This run uses the ASAP7 PDK with modified .lib files. The gates' delay, capacitance and power values were changed, so the results differ from those of the original ASAP7. The other PDK files (.lef, .gds, wire RC) are unchanged.

[config.mk]
export PLATFORM = asap7
export DESIGN_NAME = fb_row_arbiter
export DESIGN_NICKNAME = d
export VERILOG_FILES = /design/src/rtl/fb_pkg.sv /design/src/rtl/fb_row_ram.sv /design/src/rtl/fb_row_arbiter.sv
export SDC_FILE = /design/constraint.sdc
export NUM_CORES = 2
export LEC_CHECK = 0
export ABC_AREA = 1
export BUFFER_PORTS_ARGS = -buffer_cell BUFx3_ASAP7_75t_R
export CAP_MARGIN = 20
export CORE_MARGIN = 1.5
export CORE_UTILIZATION = 50
export CORNER = TC
export CTS_CLUSTER_DIAMETER = 10
export DETAILED_ROUTE_END_ITERATION = 10
export PLACE_DENSITY = 0.68
export SYNTH_ARGS = -nofsm -noshare
export SYNTH_HDL_FRONTEND = slang
export SYNTH_HIERARCHICAL = 1
export SYNTH_MINIMUM_KEEP_SIZE = 0
export SYNTH_SLANG_ARGS = --single-unit
export TC_NLDM_LIB_FILES = /design/modified/asap7sc7p5t_AO_RVT_TT_nldm_211120.lib /design/modified/asap7sc7p5t_INVBUF_RVT_TT_nldm_220122.lib /design/modified/asap7sc7p5t_OA_RVT_TT_nldm_211120.lib /design/modified/asap7sc7p5t_SIMPLE_RVT_TT_nldm_211120.lib /design/modified/asap7sc7p5t_SEQ_RVT_TT_nldm_220123.lib
export TNS_END_PERCENT = 10
[constraint.sdc]
# times in ps, capacitances in fF
create_clock -name i_clk -period 620 [get_ports i_clk]
set_input_delay 31 -clock i_clk [delete_from_list [all_inputs] [get_ports i_clk]]
set_output_delay 31 -clock i_clk [all_outputs]
set_load 5 [all_outputs]
[src/rtl/fb_pkg.sv]
// Shared types and geometry for the 40x30 1bpp framebuffer arbiter.
// Row width, row count and the grant/clear-state encodings live here.
package fb_pkg;

  localparam int SRC_W = 40;
  localparam int SRC_H = 30;
  localparam int ROW_W = 5;

  typedef logic [SRC_W-1:0] fb_row_t;

  typedef enum logic {
    IDLE,
    CLEAR
  } clr_state_t;

  typedef enum logic [1:0] {
    G_NONE,
    G_HOST,
    G_CLEAR
  } grant_t;

endpackage

[src/rtl/fb_row_ram.sv]
// Single-port framebuffer row RAM with synchronous read and per-bit write enable.
// There is no reset and no initial contents, so it maps onto block RAM.
module fb_row_ram #(
  parameter int WIDTH = 40,
  parameter int DEPTH = 30,
  parameter int AW    = 5
) (
  input  logic             i_clk,
  input  logic             i_we,
  input  logic             i_re,
  input  logic [AW-1:0]    i_addr,
  input  logic [WIDTH-1:0] i_wdata,
  input  logic [WIDTH-1:0] i_bit_en,
  output logic [WIDTH-1:0] o_rdata
);

  logic [WIDTH-1:0] r_mem [DEPTH];
  logic [WIDTH-1:0] r_rdata;

  // A write takes the single port; otherwise a read may use it.
  always_ff @(posedge i_clk) begin
    if (i_we) begin
      for (int b = 0; b < WIDTH; b++) begin
        if (i_bit_en[b]) begin
          r_mem[i_addr][b] <= i_wdata[b];
        end
      end
    end else if (i_re) begin
      r_rdata <= r_mem[i_addr];
    end
  end

  assign o_rdata = r_rdata;

endmodule

[src/rtl/fb_row_arbiter.sv]
// Framebuffer port arbiter: display fetch has absolute priority with a fixed
// two-cycle latency; host writes and the clear engine share leftover slots round-robin.
module fb_row_arbiter
  import fb_pkg::*;
#(
  parameter int SRC_W       = fb_pkg::SRC_W,
  parameter int SRC_H       = fb_pkg::SRC_H,
  parameter int VBLANK_ONLY = 1
) (
  input  logic             i_clk,
  input  logic             i_reset,
  input  logic             i_rd_req,
  input  logic [ROW_W-1:0] i_rd_row,
  output logic             o_rd_valid,
  output logic [SRC_W-1:0] o_rd_data,
  input  logic             i_in_vblank,
  input  logic             i_wr_valid,
  output logic             o_wr_ready,
  input  logic [ROW_W-1:0] i_wr_row,
  input  logic [SRC_W-1:0] i_wr_data,
  input  logic [SRC_W-1:0] i_wr_mask,
  input  logic             i_clear_start,
  input  logic             i_clear_value,
  output logic             o_clear_busy,
  output logic             o_err_row
);

  clr_state_t       r_state, w_state_next;
  logic [ROW_W-1:0] r_row_ctr, w_row_ctr_next;
  logic             r_clr_val, w_clr_val_next;
  grant_t           r_last_grant, w_grant;
  logic             r_err_row;
  logic             r_rd_v1, r_rd_oob1, r_rd_valid;
  logic [SRC_W-1:0] r_rd_data;

  logic             w_slot_open, w_host_oob, w_rd_oob;
  logic             w_ram_we, w_ram_re;
  logic [ROW_W-1:0] w_ram_addr;
  logic [SRC_W-1:0] w_ram_wdata, w_ram_mask, w_ram_rdata;

  assign w_slot_open = !i_reset && !i_rd_req && ((VBLANK_ONLY == 0) || i_in_vblank);
  assign w_host_oob  = int'(i_wr_row) >= SRC_H;
  assign w_rd_oob    = int'(i_rd_row) >= SRC_H;

  // On contention the writer that did not win last time takes the slot.
  always_comb begin
    w_grant = G_NONE;
    if (w_slot_open) begin
      if (i_wr_valid && (r_state == CLEAR)) begin
        w_grant = (r_last_grant == G_HOST) ? G_CLEAR : G_HOST;
      end else if (i_wr_valid) begin
        w_grant = G_HOST;
      end else if (r_state == CLEAR) begin
        w_grant = G_CLEAR;
      end
    end
  end

  always_comb begin
    w_state_next   = r_state;
    w_row_ctr_next = r_row_ctr;
    w_clr_val_next = r_clr_val;
    case (r_state)
      IDLE: begin
        if (i_clear_start) begin
          w_state_next   = CLEAR;
          w_row_ctr_next = '0;
          w_clr_val_next = i_clear_value;
        end
      end
      CLEAR: begin
        if (w_grant == G_CLEAR) begin
          if (r_row_ctr == ROW_W'(SRC_H - 1)) begin
            w_state_next   = IDLE;
            w_row_ctr_next = '0;
          end else begin
            w_row_ctr_next = r_row_ctr + 1'b1;
          end
        end
      end
      default: w_state_next = IDLE;
    endcase
  end

  assign w_ram_we    = (w_grant == G_CLEAR) || ((w_grant == G_HOST) && !w_host_oob);
  assign w_ram_re    = i_rd_req && !w_rd_oob;
  assign w_ram_addr  = i_rd_req ? i_rd_row : ((w_grant == G_CLEAR) ? r_row_ctr : i_wr_row);
  assign w_ram_wdata = (w_grant == G_CLEAR) ? {SRC_W{r_clr_val}} : i_wr_data;
  assign w_ram_mask  = (w_grant == G_CLEAR) ? {SRC_W{1'b1}} : i_wr_mask;

  fb_row_ram #(
    .WIDTH (SRC_W),
    .DEPTH (SRC_H),
    .AW    (ROW_W)
  ) u_ram (
    .i_clk    (i_clk),
    .i_we     (w_ram_we),
    .i_re     (w_ram_re),
    .i_addr   (w_ram_addr),
    .i_wdata  (w_ram_wdata),
    .i_bit_en (w_ram_mask),
    .o_rdata  (w_ram_rdata)
  );

  always_ff @(posedge i_clk) begin
    if (i_reset) begin
      r_state      <= IDLE;
      r_row_ctr    <= '0;
      r_clr_val    <= 1'b0;
      r_last_grant <= G_CLEAR;
      r_err_row    <= 1'b0;
      r_rd_v1      <= 1'b0;
      r_rd_oob1    <= 1'b0;
      r_rd_valid   <= 1'b0;
      r_rd_data    <= '0;
    end else begin
      r_state   <= w_state_next;
      r_row_ctr <= w_row_ctr_next;
      r_clr_val <= w_clr_val_next;
      if (w_grant != G_NONE) begin
        r_last_grant <= w_grant;
      end
      if (((w_grant == G_HOST) && w_host_oob) || (i_rd_req && w_rd_oob)) begin
        r_err_row <= 1'b1;
      end
      r_rd_v1    <= i_rd_req;
      r_rd_oob1  <= w_rd_oob;
      r_rd_valid <= r_rd_v1;
      // Out-of-range fetches never touched the RAM, so substitute zeros.
      if (r_rd_v1) begin
        r_rd_data <= r_rd_oob1 ? '0 : w_ram_rdata;
      end
    end
  end

  assign o_wr_ready   = (w_grant == G_HOST);
  assign o_clear_busy = (r_state == CLEAR);
  assign o_err_row    = r_err_row;
  assign o_rd_valid   = r_rd_valid;
  assign o_rd_data    = r_rd_data;

endmodule

[asap7_excerpts/config.mk]
# Some lines of asap7/config.mk
# A value set with ?= is a default, which the design's own settings replace.
export DONT_USE_CELLS          = *x1p*_ASAP7* *xp*_ASAP7*
export DONT_USE_CELLS          += SDF* ICG*
export MIN_ROUTING_LAYER       ?= M2
export MIN_CLK_ROUTING_LAYER   ?= M4
export MAX_ROUTING_LAYER       ?= M7
[asap7_excerpts/tech.lef]
# Some lines of asap7/lef/asap7_tech_1x_201209.lef
LAYER M1
  TYPE ROUTING ;
  DIRECTION VERTICAL ;
  PITCH 0.036 ;
  WIDTH 0.018 ;
END M1
LAYER M2
  TYPE ROUTING ;
  DIRECTION HORIZONTAL ;
  WIDTH 0.018 ;
  PITCH 0.045 0.036 ;
END M2
LAYER M3
  TYPE ROUTING ;
  DIRECTION VERTICAL ;
  PITCH 0.036 ;
  WIDTH 0.018 ;
END M3
LAYER M4
  TYPE ROUTING ;
  DIRECTION HORIZONTAL ;
  PITCH 0.048 ;
  WIDTH 0.024 ;
END M4
LAYER M5
  TYPE ROUTING ;
  DIRECTION VERTICAL ;
  PITCH 0.048 ;
  WIDTH 0.024 ;
END M5
LAYER M6
  TYPE ROUTING ;
  DIRECTION HORIZONTAL ;
  PITCH 0.064 ;
  WIDTH 0.032 ;
END M6
LAYER M7
  TYPE ROUTING ;
  DIRECTION VERTICAL ;
  PITCH 0.064 ;
  WIDTH 0.032 ;
  TYPE ROUTING ;
  DIRECTION VERTICAL ;
END M7
# Some lines of asap7/lef/asap7sc7p5t_28_R_1x_220121a.lef
SITE asap7sc7p5t
  CLASS CORE ;
  SIZE 0.054 BY 0.270 ;
END asap7sc7p5t
[asap7_excerpts/setRC.tcl]
# Some lines of asap7/setRC.tcl
# Resistance in kohm and capacitance in fF, per um of wire. Final timing uses extracted values instead.
set_layer_rc -layer M2 -resistance 4.62311E-02 -capacitance 1.84542E-01
set_layer_rc -layer M3 -resistance 3.63251E-02 -capacitance 1.53955E-01
set_layer_rc -layer M4 -resistance 2.03083E-02 -capacitance 1.89434E-01
set_layer_rc -layer M5 -resistance 1.93005E-02 -capacitance 1.71593E-01
set_layer_rc -layer M6 -resistance 1.18619E-02 -capacitance 1.76146E-01
set_layer_rc -layer M7 -resistance 1.25311E-02 -capacitance 1.47030E-01
set_wire_rc -signal -resistance 3.23151E-02 -capacitance 1.73323E-01
set_wire_rc -clock -resistance 5.13971E-02 -capacitance 1.44549E-01
[asap7_excerpts/modified/cells.lib]
/* modified .lib (not the original values) */
/* Excerpt of the modified library that the flow read. It holds, for a selection of cell families,
   the type with the most total area after synthesis. It also covers part of the worst setup path
   after synthesis. Some of that path's arcs have their delay table, with only the index points near
   the path's slews and loads. Where several tables fit an arc's edges, the slowest sets its delay;
   tables that set no delay on this path are left out. Further tables are examples, with their first
   few index points only. Units and nominal conditions, the same in each file, are given once.
   Everything else is left out. */
/* /design/modified/asap7sc7p5t_AO_RVT_TT_nldm_211120.lib (modified) */
library (asap7sc7p5t_AO_RVT_TT_nldm_211120) {
  delay_model : table_lookup;
  capacitive_load_unit (1,ff);
  leakage_power_unit : "1pW";
  time_unit : "1ps";
  voltage_unit : "1V";
  input_threshold_pct_fall : 50;
  input_threshold_pct_rise : 50;
  nom_voltage : 0.7;
  output_threshold_pct_fall : 50;
  output_threshold_pct_rise : 50;
  slew_lower_threshold_pct_fall : 10;
  slew_lower_threshold_pct_rise : 10;
  slew_upper_threshold_pct_fall : 90;
  slew_upper_threshold_pct_rise : 90;
  lu_table_template (delay_template_7x7_x1) {
    variable_1 : input_net_transition;
    variable_2 : total_output_net_capacitance;
  }
  cell (AO21x1_ASAP7_75t_R) {
    area : 0.08748;
    leakage_power () {
      value : 203.839;
    }
    pin (Y) {
      direction : output;
      function : "(A1 * A2) + (B)";
    }
    pin (A1) {
      direction : input;
      capacitance : 0.700592;
    }
    pin (A2) {
      direction : input;
      capacitance : 0.718225;
    }
    pin (B) {
      direction : input;
      capacitance : 0.719129;
    }
  }
  cell (AOI21x1_ASAP7_75t_R) {
    area : 0.11664;
    pin (Y) {
      direction : output;
      function : "(!A1 * !B) + (!A2 * !B)";
      timing () {
        related_pin : "A2";
        timing_sense : negative_unate;
        timing_type : combinational;
        cell_rise (delay_template_7x7_x1) {
          index_1 ("10, 20");
          index_2 ("0.36, 0.72");
          values ( \
            "9.69475, 11.0435", \
            "11.8456, 13.4105" \
          );
        }
      }
    }
    pin (A1) {
      direction : input;
      capacitance : 1.40178;
    }
    pin (A2) {
      direction : input;
      capacitance : 1.21374;
    }
    pin (B) {
      direction : input;
      capacitance : 1.42931;
    }
  }
}
/* /design/modified/asap7sc7p5t_INVBUF_RVT_TT_nldm_220122.lib (modified) */
library (asap7sc7p5t_INVBUF_RVT_TT_nldm_211120) {
  lu_table_template (delay_template_7x7_x1) {
    variable_1 : input_net_transition;
    variable_2 : total_output_net_capacitance;
  }
  cell (BUFx2_ASAP7_75t_R) {
    area : 0.0729;
    leakage_power () {
      value : 158.254;
    }
    pin (Y) {
      direction : output;
      function : "A";
      timing () {
        related_pin : "A";
        timing_sense : positive_unate;
        timing_type : combinational;
        cell_fall (delay_template_7x7_x1) {
          index_1 ("5, 10");
          index_2 ("2.88, 5.76");
          values ( \
            "15.2776, 19.0142", \
            "16.4895, 20.2266" \
          );
        }
      }
    }
    pin (A) {
      direction : input;
      capacitance : 0.512908;
    }
  }
  cell (INVx1_ASAP7_75t_R) {
    area : 0.04374;
    leakage_power () {
      value : 53.2052;
    }
    pin (Y) {
      direction : output;
      function : "!A";
      timing () {
        related_pin : "A";
        timing_sense : negative_unate;
        timing_type : combinational;
        cell_rise (delay_template_7x7_x1) {
          index_1 ("20, 40, 80");
          index_2 ("0.72, 1.44, 2.88, 5.76");
          values ( \
            "7.53558, 9.92459, 13.757, 21.0974", \
            "10.1984, 13.4541, 18.3535, 25.9752", \
            "13.7045, 18.2801, 25.1815, 35.3077" \
          );
        }
      }
    }
    pin (A) {
      direction : input;
      capacitance : 0.867899;
    }
  }
}
/* /design/modified/asap7sc7p5t_OA_RVT_TT_nldm_211120.lib (modified) */
library (asap7sc7p5t_OA_RVT_TT_nldm_211120) {
  lu_table_template (delay_template_7x7_x1) {
    variable_1 : input_net_transition;
    variable_2 : total_output_net_capacitance;
  }
  cell (OA21x2_ASAP7_75t_R) {
    area : 0.10206;
    leakage_power () {
      value : 186.713;
    }
    pin (Y) {
      direction : output;
      function : "(A1 * B) + (A2 * B)";
    }
    pin (A1) {
      direction : input;
      capacitance : 0.621246;
    }
    pin (A2) {
      direction : input;
      capacitance : 0.655078;
    }
    pin (B) {
      direction : input;
      capacitance : 0.641372;
    }
  }
  cell (OAI21x1_ASAP7_75t_R) {
    area : 0.11664;
    pin (Y) {
      direction : output;
      function : "(!A1 * !A2) + (!B)";
      timing () {
        related_pin : "B";
        timing_sense : negative_unate;
        timing_type : combinational;
        when : "(!A1 * A2)";
        cell_fall (delay_template_7x7_x1) {
          index_1 ("20, 40");
          index_2 ("0.72, 1.44, 2.88");
          values ( \
            "10.5553, 12.7554, 16.4671", \
            "13.5817, 16.527, 21.3031" \
          );
        }
      }
    }
    pin (A1) {
      direction : input;
      capacitance : 1.24589;
    }
    pin (A2) {
      direction : input;
      capacitance : 1.0668;
    }
    pin (B) {
      direction : input;
      capacitance : 1.40077;
    }
  }
}
/* /design/modified/asap7sc7p5t_SIMPLE_RVT_TT_nldm_211120.lib (modified) */
library (asap7sc7p5t_SIMPLE_RVT_TT_nldm_211120) {
  lu_table_template (delay_template_7x7_x1) {
    variable_1 : input_net_transition;
    variable_2 : total_output_net_capacitance;
  }
  power_lut_template (power_template_7x7_x1) {
    variable_1 : input_transition_time;
    variable_2 : total_output_net_capacitance;
  }
  cell (AND3x1_ASAP7_75t_R) {
    area : 0.08748;
    leakage_power () {
      value : 104.79;
    }
    pin (Y) {
      direction : output;
      function : "(A * B * C)";
      timing () {
        related_pin : "A";
        timing_sense : positive_unate;
        timing_type : combinational;
        cell_rise (delay_template_7x7_x1) {
          index_1 ("10, 20, 40");
          index_2 ("0.72, 1.44, 2.88");
          values ( \
            "17.8632, 20.8121, 25.7357", \
            "20.0701, 22.9342, 27.9063", \
            "23.8223, 26.7724, 31.8075" \
          );
        }
      }
    }
    pin (A) {
      direction : input;
      capacitance : 0.572062;
    }
    pin (B) {
      direction : input;
      capacitance : 0.536425;
    }
    pin (C) {
      direction : input;
      capacitance : 0.535721;
    }
  }
  cell (NAND2x1_ASAP7_75t_R) {
    area : 0.08748;
    leakage_power () {
      value : 125.905;
    }
    pin (Y) {
      direction : output;
      function : "(!A) + (!B)";
      timing () {
        related_pin : "A";
        timing_sense : negative_unate;
        timing_type : combinational;
        cell_rise (delay_template_7x7_x1) {
          index_1 ("10, 20, 40");
          index_2 ("0.72, 1.44, 2.88");
          values ( \
            "10.2786, 12.8809, 17.7788", \
            "13.3881, 15.9413, 20.8999", \
            "18.1318, 21.5223, 27.3234" \
          );
        }
      }
      internal_power () {
        related_pin : "B";
        rise_power (power_template_7x7_x1) {
          index_1 ("5, 10, 20");
          index_2 ("0.72, 1.44, 2.88");
          values ( \
            "0.290843, 0.302412, 0.311783", \
            "0.2794, 0.288465, 0.29895", \
            "0.268081, 0.274979, 0.285426" \
          );
        }
      }
    }
    pin (A) {
      direction : input;
      capacitance : 0.960478;
    }
    pin (B) {
      direction : input;
      capacitance : 0.960621;
    }
  }
  cell (NOR2x1_ASAP7_75t_R) {
    area : 0.08748;
    leakage_power () {
      value : 132.121;
    }
    pin (Y) {
      direction : output;
      function : "(!A * !B)";
      timing () {
        related_pin : "A";
        timing_sense : negative_unate;
        timing_type : combinational;
        cell_fall (delay_template_7x7_x1) {
          index_1 ("5, 10, 20");
          index_2 ("0.72, 1.44");
          values ( \
            "8.30453, 10.6128", \
            "9.85064, 12.1723", \
            "12.8413, 15.4412" \
          );
        }
      }
    }
    pin (A) {
      direction : input;
      capacitance : 1.07146;
    }
    pin (B) {
      direction : input;
      capacitance : 1.08838;
    }
  }
  cell (OR3x1_ASAP7_75t_R) {
    area : 0.08748;
    leakage_power () {
      value : 83.9685;
    }
    pin (Y) {
      direction : output;
      function : "(A) + (B) + (C)";
      internal_power () {
        related_pin : "C";
        rise_power (power_template_7x7_x1) {
          index_1 ("5, 10, 20");
          index_2 ("0.72, 1.44");
          values ( \
            "0.134272, 0.13989", \
            "0.129321, 0.134835", \
            "0.124168, 0.128479" \
          );
        }
      }
    }
    pin (A) {
      direction : input;
      capacitance : 0.656575;
    }
    pin (B) {
      direction : input;
      capacitance : 0.613899;
    }
    pin (C) {
      direction : input;
      capacitance : 0.614216;
    }
  }
  cell (OR3x2_ASAP7_75t_R) {
    area : 0.10206;
    pin (Y) {
      direction : output;
      function : "(A) + (B) + (C)";
      timing () {
        related_pin : "B";
        timing_sense : positive_unate;
        timing_type : combinational;
        cell_fall (delay_template_7x7_x1) {
          index_1 ("10, 20, 40");
          index_2 ("1.44, 2.88, 5.76");
          values ( \
            "23.0234, 25.721, 30.0222", \
            "24.5658, 27.2644, 31.5746", \
            "27.7443, 30.4158, 34.7197" \
          );
        }
      }
    }
    pin (A) {
      direction : input;
      capacitance : 0.656521;
    }
    pin (B) {
      direction : input;
      capacitance : 0.611734;
    }
    pin (C) {
      direction : input;
      capacitance : 0.644322;
    }
  }
  cell (XNOR2x2_ASAP7_75t_R) {
    area : 0.16038;
    leakage_power () {
      value : 300.402;
    }
    pin (Y) {
      direction : output;
      function : "(A * B) + (!A * !B)";
      timing () {
        related_pin : "A";
        timing_sense : positive_unate;
        timing_type : combinational;
        when : "B";
        cell_rise (delay_template_7x7_x1) {
          index_1 ("5, 10, 20");
          index_2 ("1.44, 2.88, 5.76");
          values ( \
            "16.0878, 18.8028, 23.4654", \
            "16.936, 19.6507, 24.3142", \
            "18.5876, 21.2933, 25.9394" \
          );
        }
      }
    }
    pin (A) {
      direction : input;
      capacitance : 1.06992;
    }
    pin (B) {
      direction : input;
      capacitance : 1.03438;
    }
  }
}
/* /design/modified/asap7sc7p5t_SEQ_RVT_TT_nldm_220123.lib (modified) */
library (asap7sc7p5t_SEQ_RVT_TT_nldm_220123) {
  lu_table_template (delay_template_7x7) {
    variable_1 : input_net_transition;
    variable_2 : total_output_net_capacitance;
  }
  power_lut_template (passive_power_template_7x1) {
    variable_1 : input_transition_time;
  }
  cell (DFFHQNx1_ASAP7_75t_R) {
    area : 0.2916;
    leakage_power () {
      value : 277.982;
    }
    pin (QN) {
      direction : output;
      function : "IQN";
      timing () {
        related_pin : "CLK";
        timing_sense : non_unate;
        timing_type : rising_edge;
        cell_rise (delay_template_7x7) {
          index_1 ("5, 10, 20");
          index_2 ("0.72, 1.44, 2.88");
          values ( \
            "36.5708, 40.3716, 46.562", \
            "37.9168, 41.722, 47.9137", \
            "40.4583, 44.2645, 50.4555" \
          );
        }
      }
    }
    pin (CLK) {
      direction : input;
      capacitance : 0.460494;
      internal_power () {
        when : "(!D * !QN)";
        fall_power (passive_power_template_7x1) {
          index_1 ("5, 10");
          values ( \
            "0.763203, 0.758639" \
          );
        }
      }
    }
    pin (D) {
      direction : input;
      capacitance : 0.542057;
    }
    ff (IQN,IQNN) {
      clocked_on : "CLK";
      next_state : "!D";
    }
  }
}
Results with the modified .lib:
# The excerpt's cells in the synthesized netlist
# synth_cells_by_type
cell_type,n,total_area_um2
DFFHQNx1,1293,377.039
NAND2x1,1914,167.437
OR3x1,1850,161.838
OA21x2,687,70.115
OAI21x1,395,46.073
BUFx2,625,45.562
AO21x1,505,44.177
NOR2x1,242,21.170
INVx1,444,19.421
AOI21x1,164,19.129
AND3x1,161,14.084
XNOR2x2,1,0.160
OR3x2,1,0.102
types not in the excerpt (19),513,51.220
all cells,8795,1037.527

# Worst setup path after synthesis, arc by arc
# No wires, ideal clock.
# synth_path_start
kind,input-to-reg
port_arrival_ps,31.0
# synth_arcs
cell_type,arc,edges,input_slew_ps,load_fF,cell_delay_ps,out_arrival_ps
BUFx2,A -> Y,fall -> fall,0.0,2.92,14.1,45.1
OR3x1,B -> Y,fall -> fall,10.3,1.15,20.0,65.1
BUFx6f,A -> Y,fall -> fall,9.7,10.58,16.3,81.5
OR3x2,B -> Y,fall -> fall,11.8,4.37,28.2,109.7
BUFx6f,A -> Y,fall -> fall,16.0,9.64,17.5,127.1
BUFx12f,A -> Y,fall -> fall,11.1,9.61,14.3,141.4
OAI21x1,A2 -> Y,fall -> rise,7.8,1.07,10.6,152.0
OAI21x1,A2 -> Y,rise -> fall,16.9,4.10,17.5,169.5
INVx1,A -> Y,fall -> rise,27.4,2.18,13.4,182.9
AND3x1,A -> Y,rise -> rise,16.6,2.50,25.9,208.7
BUFx3,A -> Y,rise -> rise,21.7,7.14,20.8,229.5
BUFx5,A -> Y,rise -> rise,17.8,13.98,24.9,254.5
OAI21x1,B -> Y,rise -> fall,21.8,0.93,11.5,265.9
NAND2x1,A -> Y,fall -> rise,12.4,1.03,12.1,278.1
NOR2x1,A -> Y,rise -> fall,14.1,1.21,12.7,290.8
AOI21x1,A2 -> Y,fall -> rise,13.9,0.54,11.3,302.1
# synth_path_end
arrival_time_ps,302.1
required_time_ps,604.1
setup_slack_ps,302.0

Results with the modified .lib:
==> impl_metrics.tcl <==
set metrics [dict create \
    crit_path_start "r_last_grant[0]" \
    netlist.top_cell.by_area "DFFHQNx1" \
    synth_area_leaders "DFFHQNx1, NAND2x1, OR3x1" \
    htree_levels 3 \
    cp.arrival_ps 630 \
    drive_gt1_share_pct 17.13 \
    antenna_left 0 \
    status "completed" \
    p_leak_uw 1.159 \
    syn_nets 8892 \
    internal_power_uw 6074 \
    area_growth_pct 2.087 \
    drt_wl_total_um 26630 \
    synth_warnings 33 \
    gp_congestion 0.5572 \
    setup_violations 0 \
    clockPowerShare_pct 32.6 \
    finalPower_uw 7894 \
    clkLatencyLatePin_ps 69 \
    final_area_mm2 0.001059 \
    final_util_pct 51.30 \
    fin_skew_ps 8.236 \
    crit_required_ps 679 \
    sequentialPowerShare_pct 48.8 \
    dr.pass1.iters 4 \
    p_sw_uw 1819 \
    r2r_cells 15 \
    grt_use_m4_pct 3.234 \
    cts-root-buf "BUFx16f" \
    io_buffers 140 \
    tns_ps 0 \
    clk_path_buf_depth 3 \
    track_usage_pct 12.97 \
    syn_area_mm2 0.001038 \
    dp_hpwl_um 14500 \
    overflow 0 \
    end_kind "flip-flop" \
    syn_inst 8795 \
    layout_common_cells "NAND2x1, OR3x1, DFFHQNx1, OA21x2, AO21x1" \
    grt_pass1_vias 66790 \
    insertedDiodeCount 0 \
    min-delay-start "i_clear_start" \
    wl_per_cell_um 3.000 \
    max_freq_mhz 1749 \
    finalWorstSetupSlack_ps 48.35 \
    layout.nets 8494 \
    hold_viol 0 \
    reg2reg_from "r_last_grant[0]" \
    final_common_cell "NAND2x1" \
    crit_type "flip-flop to flip-flop" \
    die_y_um 48.55 \
    p_comb_share_pct 18.6 \
    slew-limit-headroom_pct 14.08 \
    busiest_layer "M2" \
    synthFlopType "DFFHQNx1" \
    cap_violations 0 \
    fp.dieW_um 48.55 \
    cts_sinks 1293 \
    syn_area_per_cell_um2 0.1180 \
    place_area_mm2 0.001015 \
    critPathMaxFanout 54 \
    hold_path.class "input port to flip-flop" \
    vias 76690 \
    worst_pin_slew_ps 275.0 \
    period_minus_slack_ps 571.7 \
    peakVddDrop_v 0.003201 \
    grtUsagem3_pct 26.14 \
    drv_slew 0 \
    dieArea_mm2 0.002357 \
    cts_resized 0 \
    clk_pin_slew_ps 11 \
    period_share_pct 92.20 \
    whs_path_depth 6 \
    grtUsagem2_pct 32.31 \
    pwr_density_cell_mw_per_mm2 7453 \
    core-area_mm2 0.002065 \
    startpoint_type "flip-flop" \
    synthArstFlopShare_pct 0 \
    start_util_pct 50.25 \
    drc_errors 0 \
    ys_seq_area_share_pct 36.34 \
    drtIter0Drc 1574 \
    num_rows 168 \
    cts_tree "done" \
    viasPerCell 8.639 \
    rsz0062_at_grt "no" \
    swShare_pct 23.04 \
    yosys.area.top_type_share_pct 36.34 \
    synth_seq_cells 1293 \
    place_ws_ps 103.7 \
    synth_cell_type_count 32 \
    cts_buffers 77 \
    grt_max_degree 160 \
    grt_pass1_wl_um 38900 \
    num_io_pins 141 \
]
[path summary, 6_finish.rpt]
kind,endpoint,slack [ps]
min,o_clear_busy,16
max reg2reg,u_ram/o_rdata[16],48
min reg2reg,u_ram/r_mem[27][28],41
max,u_ram/o_rdata[16],48
[repair_timing]
item	4_1_cts	5_1_grt
hold buffers	22	0
endpoints found under the hold margin	8	0
setup buffers	0	0
[kinds of logic (layout without fill, tap and decap cells)]
family	count (synthesis)	in the layout	share of synthesized area [%]
AOI/OAI and AO/OA	1833	1833	18.22
and+or+nand+nor	4427	4427	37.41
xor gates and xnor gates	1	1	0.01546
DFF	1293	1293	36.34
buffers and inverters	1241	903	8.013
[Yosys cell counts (84+ instances only)]
library cell and number:
OR2x2 160, NAND2x1 1914, OAI21x1 395, DFFHQNx1 1293
AO21x1 505, OA21x2 687, AND2x2 84, OR3x1 1850
AOI21x1 164, INVx1 444, BUFx3 96, AND3x1 161
NOR2x1 242, BUFx2 625
[metal layers]
layer | share of wire (%) | routed length, um
M2 | 38 | 10110
M3 | 48 | 12660
M4 | 13 | 3560
M5 | 1.1 | 306
M6 | 0.0038 | 1
M7 | 0 | 0
[registers in the layout (all words and copies together), names as in the netlist]
signal and count:
u_ram/o_rdata 40, o_rd_valid 1, r_row_ctr 5, r_rd_v1 1
o_clear_busy 1, r_rd_oob1 1, r_clr_val 1, o_err_row 1
u_ram/r_mem 1200, o_rd_data 40, r_last_grant 2
[layout make-up]
class | instances | area [um^2]
Fill cell | 10560 | 1006
Multi-Input combinational cell | 6261 | 577.4
Sequential cell | 1293 | 377.0
Clock buffer | 121 | 39.58
Timing Repair Buffer | 310 | 30.53
Inverter | 454 | 20.32
Tap cell | 421 | 12.28
Clock inverter | 18 | 2.070
[through the flow]
step	std cells	hold slack (ps)
global placement	8716	40.56
finish	8878	15.74
CTS	8877	0.5036
floorplan	8795	39.79
detailed placement	8716	40.88
global route	8878	12.55
[worst max-delay path, cell delays in order, from the launching register on]
cell and delay [ps]:
DFFHQNx1 49, OAI21x1 23, INVx1 10, OR3x2 57
OAI21x1 25, OAI21x1 29, BUFx6f 25, AND2x4 43
BUFx6f 24, BUFx24 38, NAND2x1 39, NAND2x1 13
OAI21x1 12, NAND2x1 10, NOR2x1 15, AOI21x1 11
[power by group through the flow]
stage | Combinational, uW | Clock, uW | Sequential, uW
4_1_cts | 1460 | 2570 | 3860
3_3_place_gp | 1440 | 0 | 3930
2_1_floorplan | 1330 | 0 | 3920
5_1_grt | 1520 | 2640 | 3850
3_5_place_dp | 1450 | 0 | 3930
6_report | 1470 | 2570 | 3850
No activity file was read; power rests on OpenSTA's default activity.
